### src/rtl/fetch_unit.sv
// Instruction fetch unit: requests one word per pc, presents it until retired,
// then advances to pc+4 or a decoder-selected target. Halts on bus or alignment errors.
module fetch_unit #(
  parameter logic [31:0] RESET_PC    = 32'h0000_0000,
  parameter int unsigned ACK_TIMEOUT = 15
) (
  input  logic        clk,
  input  logic        rst_n,
  output logic        imem_req,
  output logic [31:0] imem_addr,
  input  logic        imem_ack,
  input  logic [31:0] imem_rdata,
  input  logic        stall,
  input  logic        pcsrc,
  input  logic [31:0] pctarget,
  output logic [31:0] instr,
  output logic [6:0]  op,
  output logic        instr_valid,
  output logic [31:0] pc,
  output logic [31:0] pcplus4,
  output logic        misalign_err,
  output logic        bus_err
);

  localparam int unsigned WaitW = (ACK_TIMEOUT > 1) ? $clog2(ACK_TIMEOUT + 1) : 1;
  localparam logic [WaitW-1:0] WaitLast = WaitW'(ACK_TIMEOUT - 1);
  localparam logic [31:0] Nop = 32'h0000_0013;

  typedef enum logic [1:0] {FETCH, VALID, HALT} state_t;

  state_t           r_state, w_state_d;
  logic [31:0]      r_pc, w_pc_d;
  logic [31:0]      r_instr, w_instr_d;
  logic [WaitW-1:0] r_wait, w_wait_d;
  logic             r_misalign, w_misalign_d;
  logic             r_bus_err, w_bus_err_d;
  // Keeps imem_req low until the first clock edge after reset release.
  logic             r_armed;

  always_ff @(posedge clk or negedge rst_n) begin
    if (!rst_n) begin
      r_state    <= FETCH;
      r_pc       <= RESET_PC;
      r_instr    <= Nop;
      r_wait     <= '0;
      r_misalign <= 1'b0;
      r_bus_err  <= 1'b0;
      r_armed    <= 1'b0;
    end else begin
      r_state    <= w_state_d;
      r_pc       <= w_pc_d;
      r_instr    <= w_instr_d;
      r_wait     <= w_wait_d;
      r_misalign <= w_misalign_d;
      r_bus_err  <= w_bus_err_d;
      r_armed    <= 1'b1;
    end
  end

  always_comb begin
    w_state_d    = r_state;
    w_pc_d       = r_pc;
    w_instr_d    = r_instr;
    w_wait_d     = r_wait;
    w_misalign_d = r_misalign;
    w_bus_err_d  = r_bus_err;
    case (r_state)
      FETCH: begin
        if (r_armed) begin
          if (imem_ack) begin
            w_instr_d = imem_rdata;
            w_wait_d  = '0;
            w_state_d = VALID;
          end else if (r_wait == WaitLast) begin
            w_bus_err_d = 1'b1;
            w_state_d   = HALT;
          end else begin
            w_wait_d = r_wait + WaitW'(1);
          end
        end
      end
      VALID: begin
        if (!stall) begin
          if (pcsrc) begin
            if (pctarget[1:0] != 2'b00) begin
              w_misalign_d = 1'b1;
              w_state_d    = HALT;
            end else begin
              w_pc_d    = pctarget;
              w_state_d = FETCH;
            end
          end else begin
            w_pc_d    = r_pc + 32'd4;
            w_state_d = FETCH;
          end
        end
      end
      HALT:    w_state_d = HALT;
      default: w_state_d = HALT;
    endcase
  end

  assign imem_req     = (r_state == FETCH) && r_armed;
  assign imem_addr    = r_pc;
  assign instr        = r_instr;
  assign op           = r_instr[6:0];
  assign instr_valid  = (r_state == VALID);
  assign pc           = r_pc;
  assign pcplus4      = r_pc + 32'd4;
  assign misalign_err = r_misalign;
  assign bus_err      = r_bus_err;

endmodule

### config.mk
export PLATFORM = asap7
export DESIGN_NAME = fetch_unit
export DESIGN_NICKNAME = d
export VERILOG_FILES = /design/src/rtl/fetch_unit.sv
export SDC_FILE = /design/constraint.sdc
export NUM_CORES = 1
export LEC_CHECK = 0
export BUFFER_PORTS_ARGS = -buffer_cell BUFx2_ASAP7_75t_R
export CAP_MARGIN = 5
export CORE_UTILIZATION = 54
export CORNER = WC
export CTS_CLUSTER_SIZE = 14
export DETAILED_ROUTE_END_ITERATION = 10
export GPL_TIMING_DRIVEN = 0
export HOLD_SLACK_MARGIN = 5.0
export PLACE_DENSITY = 0.9
export SLEW_MARGIN = 40
export SYNTH_ARGS = -nofsm -noshare
export SYNTH_HDL_FRONTEND = slang
export SYNTH_SLANG_ARGS = --single-unit
### constraint.sdc
# times in ps, capacitances in fF
create_clock -name clk -period 970 [get_ports clk]
set_clock_uncertainty 20 [all_clocks]
set_input_delay 97 -clock clk [delete_from_list [all_inputs] [get_ports clk]]
set_output_delay 97 -clock clk [all_outputs]
set_load 1 [all_outputs]
**After elaboration in Yosys (flattened, before gate mapping)**

Cells that the tools add are included.

- Register bits after elaboration: 73
- Bits in latches: 0
- RAM bits: 0
- Memory bits (read-only): 0
- Bits of input ports: 69
- Logic and storage cells: 38
- Memories: 0

- $add $sub $neg: 2
- $mul: 0
- Div/mod/pow operators: 0
- Order comparisons: 0
- Equality and inequality tests: 7
- Shift operators: 0
- Muxes and demuxes: 11
- Bitwise gates (word level): 2
- Reductions and logical operators: 9

Operators by type and width:

| kind | number |
|---|---|
| $mux 32 | 2 |
| $add 32x3->32 const B | 1 |
| $mux 2 | 6 |
| $reduce_and 3->1 | 4 |
| $mux 4 | 2 |
| $ne 2x2->1 const B | 4 |
| $reduce_and 4->1 | 2 |
| $add 4x1->4 const B | 1 |
| $eq 4x4->1 const B | 1 |
| $pmux 2 s2 | 1 |
| $ne 3x3->1 const B | 1 |
| $eq 2x1->1 const B | 1 |
| $logic_not 2->1 | 1 |
| $not 1->1 | 2 |
| $reduce_bool 2->1 | 1 |
| $logic_and 1x1->1 | 1 |

**Depth between registers and ports, before layout**

Gate-level depths: netlist of run 1.

- Depth in word-level cells: 5
- Depth in mapped cells: 7
- Depth with buffers taken out: 5

**Least setup slack after synthesis of run 1**

No wires, ideal clock.

- Kind: reg2out
- Start: register r_pc[2], in the netlist imem_addr[2]
- End: output port pcplus4[31]
- Arrival: 454.7 ps
- Required time: 853.0 ps
- Slack: 398.3 ps
- Cell stages (with the launch flop): 8
- Path buffers: 2
- Path through: DFFASRHQNx1 OR5x1 BUFx3 OR3x1 OR4x1 BUFx2 NOR2x1 XNOR2x2

- Word-level cells in the longest chain between the ends: 1

RTL lines:

| item | RTL line | text |
|---|---|---|
| start, declared | 32 | `logic [31:0] r_pc, w_pc_d;` |
| start signal, assigned | 51 | `r_pc <= w_pc_d;` |
| $add 32x3->32 | 109 | `assign pcplus4 = r_pc + 32'd4;` |
| end, declared | 20 | `output logic [31:0] pcplus4,` |

No other way between the ends.

**Final worst setup path of run 1**

Same ends and word-level chain as after synthesis.

==> results of run 1 <==
-- final timing paths --
| kind | start | endpoint | slack (ps) | cells past startpoint |
|---|---|---|---|---|
| worst max-delay path | imem_addr[2] | pcplus4[31] | 230 | 8 |
| worst min-delay path | imem_rdata[18] | instr[18] | 17 | 2 |
| worst max register to register | imem_addr[2] | imem_addr[24] | 430 | 6 |
| worst min register to register | bus_err | bus_err | 66 | 1 |
| max in group asynchronous | rst_n | instr[0] | 750 | 5 |
| min in group asynchronous | rst_n | imem_addr[9] | 33 | 3 |
-- state kept, by name (all words and copies together), names as in the netlist --
register,count
bus_err,1
imem_addr,32
instr,32
misalign_err,1
r_armed,1
r_state,2
r_wait,4
-- critical path: stages (launching register included) --
cell	delay (ps)
DFFASRHQNx1	125
OR5x1	78
BUFx3	42
OR3x1	57
OR4x1	59
BUFx2	45
NOR2x1	30
XNOR2x2	60
BUFx2	33
-- routing by layer --
layer | wire, µm | GRT usage, %
M7 | 0 | 0
M6 | 0 | 0
M5 | 97 | 4.87
M4 | 258 | 5.64
M3 | 785 | 24.2
M2 | 479 | 23.9
-- per-stage QoR --
| stage | total power [mW] | instances |
|---|---|---|
| CTS | 0.100 | 860 |
| global route | 0.104 | 861 |
| finish | 0.100 | 861 |
| floorplan | 0.0448 | 557 |
| detailed placement | 0.0512 | 843 |
| global placement | 0.0505 | 841 |
-- cells by family after synthesis --
kind of cell           count (synthesis)  share of synthesized area, %
buffers and inverters                148                          13.5
AO/OA/AOI/OAI                        100                          16.6
flip-flops                            73                          43.9
XOR/XNOR                              17                          4.32
other                                  1                        0.0693
AND/OR/NAND/NOR                      145                          21.6
-- placed cells by master (no fill, tap or decap), drive strengths merged, types with 4 or more instances in the layout --
cell type | Yosys | final
AND2 | 10 | 10
NAND2 | 6 | 6
AO21 | 58 | 58
TIEHI | 1 | 74
NOR3 | 7 | 7
AOI21 | 5 | 5
OAI21 | 5 | 5
AO221 | 17 | 17
INV | 79 | 82
AO32 | 6 | 6
BUF | 69 | 292
DFFASRHQN | 73 | 73
OR3 | 20 | 20
OR4 | 19 | 19
AND3 | 63 | 63
OR2 | 5 | 5
XNOR2 | 15 | 15
OA21 | 6 | 6
NOR2 | 8 | 8
AND4 | 4 | 4
-- layout make-up --
type / count / area [µm²] / share of cell area [%]
flip-flops and latches: 73 / 27.7 / 32.1
multi-input cells: 262 / 26.8 / 31.1
repair buffers: 210 / 15.8 / 18.3
plain buffers: 69 / 5.06 / 5.87
inverters: 79 / 3.46 / 4.01
tie cells: 74 / 3.24 / 3.75
well taps: 78 / 2.27 / 2.64
clock buffers: 13 / 1.68 / 1.94
clock inverters: 3 / 0.233 / 0.270
-- report_power, final --
group          internal (mW)  total, mW  leakage (nW)  switching, mW
registers             0.0394     0.0395           139      0.0000280
logic                0.00405     0.0107          1000        0.00561
clock network         0.0263     0.0503          33.5         0.0240
total                 0.0697      0.100          1170         0.0296
==> results.md, run 1 <==
- Outcome: completed
- Post-synth ARST share: 100%
- Port buffer count: between 200 and 250
- End-of-flow core utilization: 76.2%
- All-Layer GR Usage: 11.9%
- Gr ovfl total: 0
- Worst EP arrival: slightly above 600 ps
- CTS sink cnt: 73
- Share of the cycle needed by the critical path after routing: 76.3%
- Starting Density: 55.7%
- CTS root buf: BUFx4
- Area of placed instances: about 84 µm²
- Post-CTS Setup Inserts: 0
- GP Congestion: ~0.56
- Synth area leader: DFFASRHQNx1
- Nets: 847
- Top post-synthesis cells by count: INVx1, DFFASRHQNx1, BUFx2
- Routed Antenna Nets: 0
- Worst-Margin Slew: 130 ps
- Endpoints failing setup: 0
- Setup WS pre-CTS: 336 ps
- Final Cell Area: ~86 µm²
- ANT cells: 0
- Sequential area share after synthesis: around 44%
- Total of max-cap violations: 0
- Post-DP HPWL: 1.33 mm
- Synthesized area: approximately 63 µm²
- DR pass1 iterations: 4
- Top cell type's share of synthesized area: between 40% and 50%
- Total CTS buffers: 9
- Routed via count: about 5.7k
- Fmax: 1.35 GHz
- Critical Path RT: ~850 ps
- Max Slew Vio Count: 0
- Clock slew at reported path FFs: around 34 ps
- Fill cell count: 585
- Final WS setup: 230 ps
- H-tree Lvls: 3
- Syn Inst Count: 484
- Slew HR: about three fifths
- Setup tns final: 0 ps
- VDD IR max: 0.624 mV
- Largest net degree at the start of global routing: 29
- Critical path class: flip-flop to output pin
- CP Launch Type: flip-flop
- Hold Buf Count CTS: 1
- Flops & latches, synth: 73
- Max clock buf depth: 2
- Top post-synthesis cells by area: DFFASRHQNx1, AND3x1, AO21x1, BUFx2, INVx1
- Final WL: around 1.6 mm
- Vias in the first global route: 5447
- First-pass GRT wire length: 2.55 mm
- Worst skew pair latency: between 90 and 100 ps
- Core area: 113 µm²
- Die area: between 150 and 200 µm²
- Post_cts resized: 0
- Fin crit period: 740 ps
- Worst hold path class: primary input to flip-flop
- Share of cells above drive strength 1: 42.9%
- Synth Area per Inst: approximately 0.13 µm²
- Row count: 39
- PwrDens: 1160 nW/µm²
- RSZ-0062 raised after global routing: no
- Warnings, synthesis: 1
- CTS tree: built
- Main synth FF type: DFFASRHQNx1
- DR vias/cell: 6.59
- P&R area growth vs syn: 36.7%
- Hold_ws: 16.9 ps
- Pleak: 1170 nW
- Per-cell routed wire length: roughly 1.9 µm
- Chip Height: 12.8 µm
- Setup crit end kind: output pin
- Starting DRT DRC Count: around 130
- Crit path max fanout: 8
- Most common cell in the netlist: INVx1
- Post-synth cell types: 26
- DRC viols: 0
- Die width: approximately 13 µm
- Endpoints failing hold: 0
- IO Pins: 208
No activity file was read; power rests on OpenSTA's default activity.
==> run 2: changes to the inputs <==
Settings changed: ABC_AREA set to 1, CORE_UTILIZATION 54 to 46, PLACE_DENSITY 0.9 to 0.81.
Clock period 970 ps to 620 ps, I/O delays scaled along.
==> run 2 against run 1 <==
Effect of this change: via count grew 11%; worst hold slack worse by 7.9 ps; synthesized cell count grew 11%; sequential cell count stayed put; non-clock buffer count rose by 116; first-iteration DRC count is 4.5% lower; critical path depth shrank 1; critical endpoint unchanged.
==> results.md, run 2 <==
- Outcome: completed
- Post-synth ARST share: 100%
- Warnings, synthesis: 1
- Die area: 205 µm²
- Per-cell routed wire length: 1.81 µm
- Clock slew at reported path FFs: roughly 37 ps
- Most frequent cells in the layout: BUFx2, INVx1, NOR2x1, TIEHIx1, DFFASRHQNx1
- Slew HR: 63.1%
- Max clock buf depth: 2
- Starting DRT DRC Count: 126
- DRC viols: 0
- Port buffer count: a little over 200
- Final WL: 1.90 mm
- Main synth FF type: DFFASRHQNx1
- Post-CTS Setup Inserts: 0
- Critical path class: flip-flop to output pin
- CTS sink cnt: 73
- Fill cell count: 752
- DR WL M4: about 250 µm
- DR vias/cell: 5.98
- Row count: 45
- Endpoints failing hold: 0
- RSZ-0062 raised after global routing: no
- Total of max-cap violations: 0
- Commonest non-fill, non-tap cell in the layout: BUFx2
- Most common cell in the netlist: INVx1
- CP Cell Sequence: NOR2x2 > NAND2x2 > NOR2x2 > NAND2x2 > NOR3x1 > OR2x2 > BUFx2
- All-Layer GR Usage: between 10 and 15%
- CP Launch Type: flip-flop
- Worst hold path class: primary input to flip-flop
- Fin crit period: 595 ps
- End-of-flow core utilization: slightly below 70%
- PwrDens: roughly 2200 nW/µm²
- Synth Area per Inst: 0.130 µm²
- Post-synth cell types: 29
- Slowest cell delay on critical path: 119 ps
- Synth area leader: DFFASRHQNx1
- DR pass1 iterations: 4
- IO Pins: 208
- Share of the cycle needed by the critical path after routing: 95.9%
- Critical R2R Launch: imem_addr[9]
- Syn Inst Count: 537
- P&R area growth vs syn: 46.8%
- Gr ovfl total: 0
- Critical path depth in cells: 7
- Pleak: 1150 nW
- Delay-heaviest family, CP: simple AND/OR/NAND/NOR gates
- Sequential area share after synthesis: about two fifths
- Routed via count: 6296
- Routed Antenna Nets: 0
- Chip Height: 14.3 µm
- Flops & latches, synth: 73
- Setup tns final: 0 ps
- Top post-synthesis cells by count: INVx1, NOR2x1, DFFASRHQNx1
- Worst Path Buf+Inv: 1
- Critical Path RT: around 540 ps
- Min-delay src: pcsrc
- Top cell type's share of synthesized area: 39.6%
- Hold Path End: misalign_err
- Vias in the first global route: 6150
- Max Slew Vio Count: 0
- Share of cells above drive strength 1: 49.1%
- DRT M2 WL: approximately 600 µm
- Crit path max fanout: 5
- Fmax: 1.68 GHz
- Worst r2r dst: imem_addr[25]
- ANT cells: 0
- Top sig layer: M5
- Nets: 1028
- Endpoints failing setup: 0
- Post-DP HPWL: 1.37 mm
- Core area: 149 µm²
- Synthesized area: ~70 µm²
- CTS tree: built
- Largest net degree at the start of global routing: 33
- Post_cts resized: 0
- M3 WL: roughly 970 µm
- CTS root buf: BUFx4
- Setup crit end kind: output pin
- Worst-Margin Slew: 118 ps
- Starting Density: 46.9%
- Worst EP arrival: 513 ps
- H-tree Lvls: 3
- Top post-synthesis cells by area: DFFASRHQNx1, NOR2x1, INVx1, OAI21x1, AOI22x1
- Worst skew pair latency: 93 ps
- First-pass GRT wire length: roughly 3 mm
- Die width: 14.3 µm
- VDD IR max: 0.851 mV
- Total CTS buffers: 9
- R2R depth: 6
- GP Congestion: 0.563
- Hold path depth: 4
- CP max-delay cell: DFFASRHQNx1
- Hold Buf Count CTS: approximately 130
- R2r setup slk: 182 ps
-- run 2: cell types whose count changed after synthesis, moves of 17 or more --
cell     before  now
OAI21x1       5   34
AO21x1       58   38
OR3x1        20    0
OR4x1        19    0
BUFx2        67   44
XOR2x2        2   19
NAND2x1       6   41
AOI22x1       0   25
INVx1        79   98
NOR2x1        8   75
AND3x1       63    6
-- run 2: cells by family (layout without fill, tap and decap cells) --
kind of cell,Yosys count,in the layout,share of synthesized area [%]
other,1,74,0.0626
AO/OA/AOI/OAI,111,111,18.1
buffers and inverters,162,515,13.3
AND/OR/NAND/NOR,171,171,24.5
XOR/XNOR,19,19,4.36
flip-flops,73,73,39.6
-- run 2: report_power, final --
group	total, mW	internal (mW)	switching [mW]	leakage (nW)
sequential	0.0919	0.0872	0.00455	190
combinational	0.0586	0.0308	0.0269	934
clock	0.0725	0.0353	0.0371	27.8
total	0.223	0.153	0.0685	1150
-- run 2: worst max path at each step --
stage	from	to	slack [ps]
4_1_cts	imem_addr[2]	pcplus4[31]	28
5_1_grt	imem_addr[2]	pcplus4[31]	6
3_5_place_dp	imem_addr[2]	pcplus4[31]	134
6_report	imem_addr[2]	pcplus4[31]	25
3_3_place_gp	imem_addr[2]	pcplus4[28]	138
2_1_floorplan	imem_addr[2]	pcplus4[31]	189
-- run 2: area by class of cell --
cell class	instances	area (µm²)	share of cell area, %
multi-input combinational	301	32.8	32.0
sequential	73	27.7	27.0
timing repair buffer	338	25.2	24.6
inverter	105	4.69	4.58
buffer	57	4.61	4.49
tie	74	3.24	3.16
tap	90	2.62	2.56
clock buffer	13	1.52	1.48
clock inverter	2	0.146	0.142
-- run 2: metrics by stage --
step	hold slack [ps]	cell area, µm²	total power [mW]	setup slack [ps]	cells
CTS	5.28	102	0.222	27.6	1050
global placement	67.7	90.8	0.140	138	907
global route	5.73	103	0.230	5.57	1053
floorplan	-0.842	73.0	0.119	189	610
finish	9.02	103	0.223	25.2	1053
detailed placement	37.9	91.5	0.141	134	909
-- run 2: worst register-to-register path, stage delays in order, from the launching register on --
cell and delay (ps):
DFFASRHQNx1 130, NOR2x2 49, NAND2x1 43, NOR2x1 44
NAND3x1 44, XOR2x2 54, OAI21x1 20
-- run 2: metal layers --
layer	vias to the layer above	GRT usage, %
M7	-	0
M6	0	0
M5	0	3.91
M4	113	4.72
M3	483	24.5
M2	3311	22.1
M1	2389	-
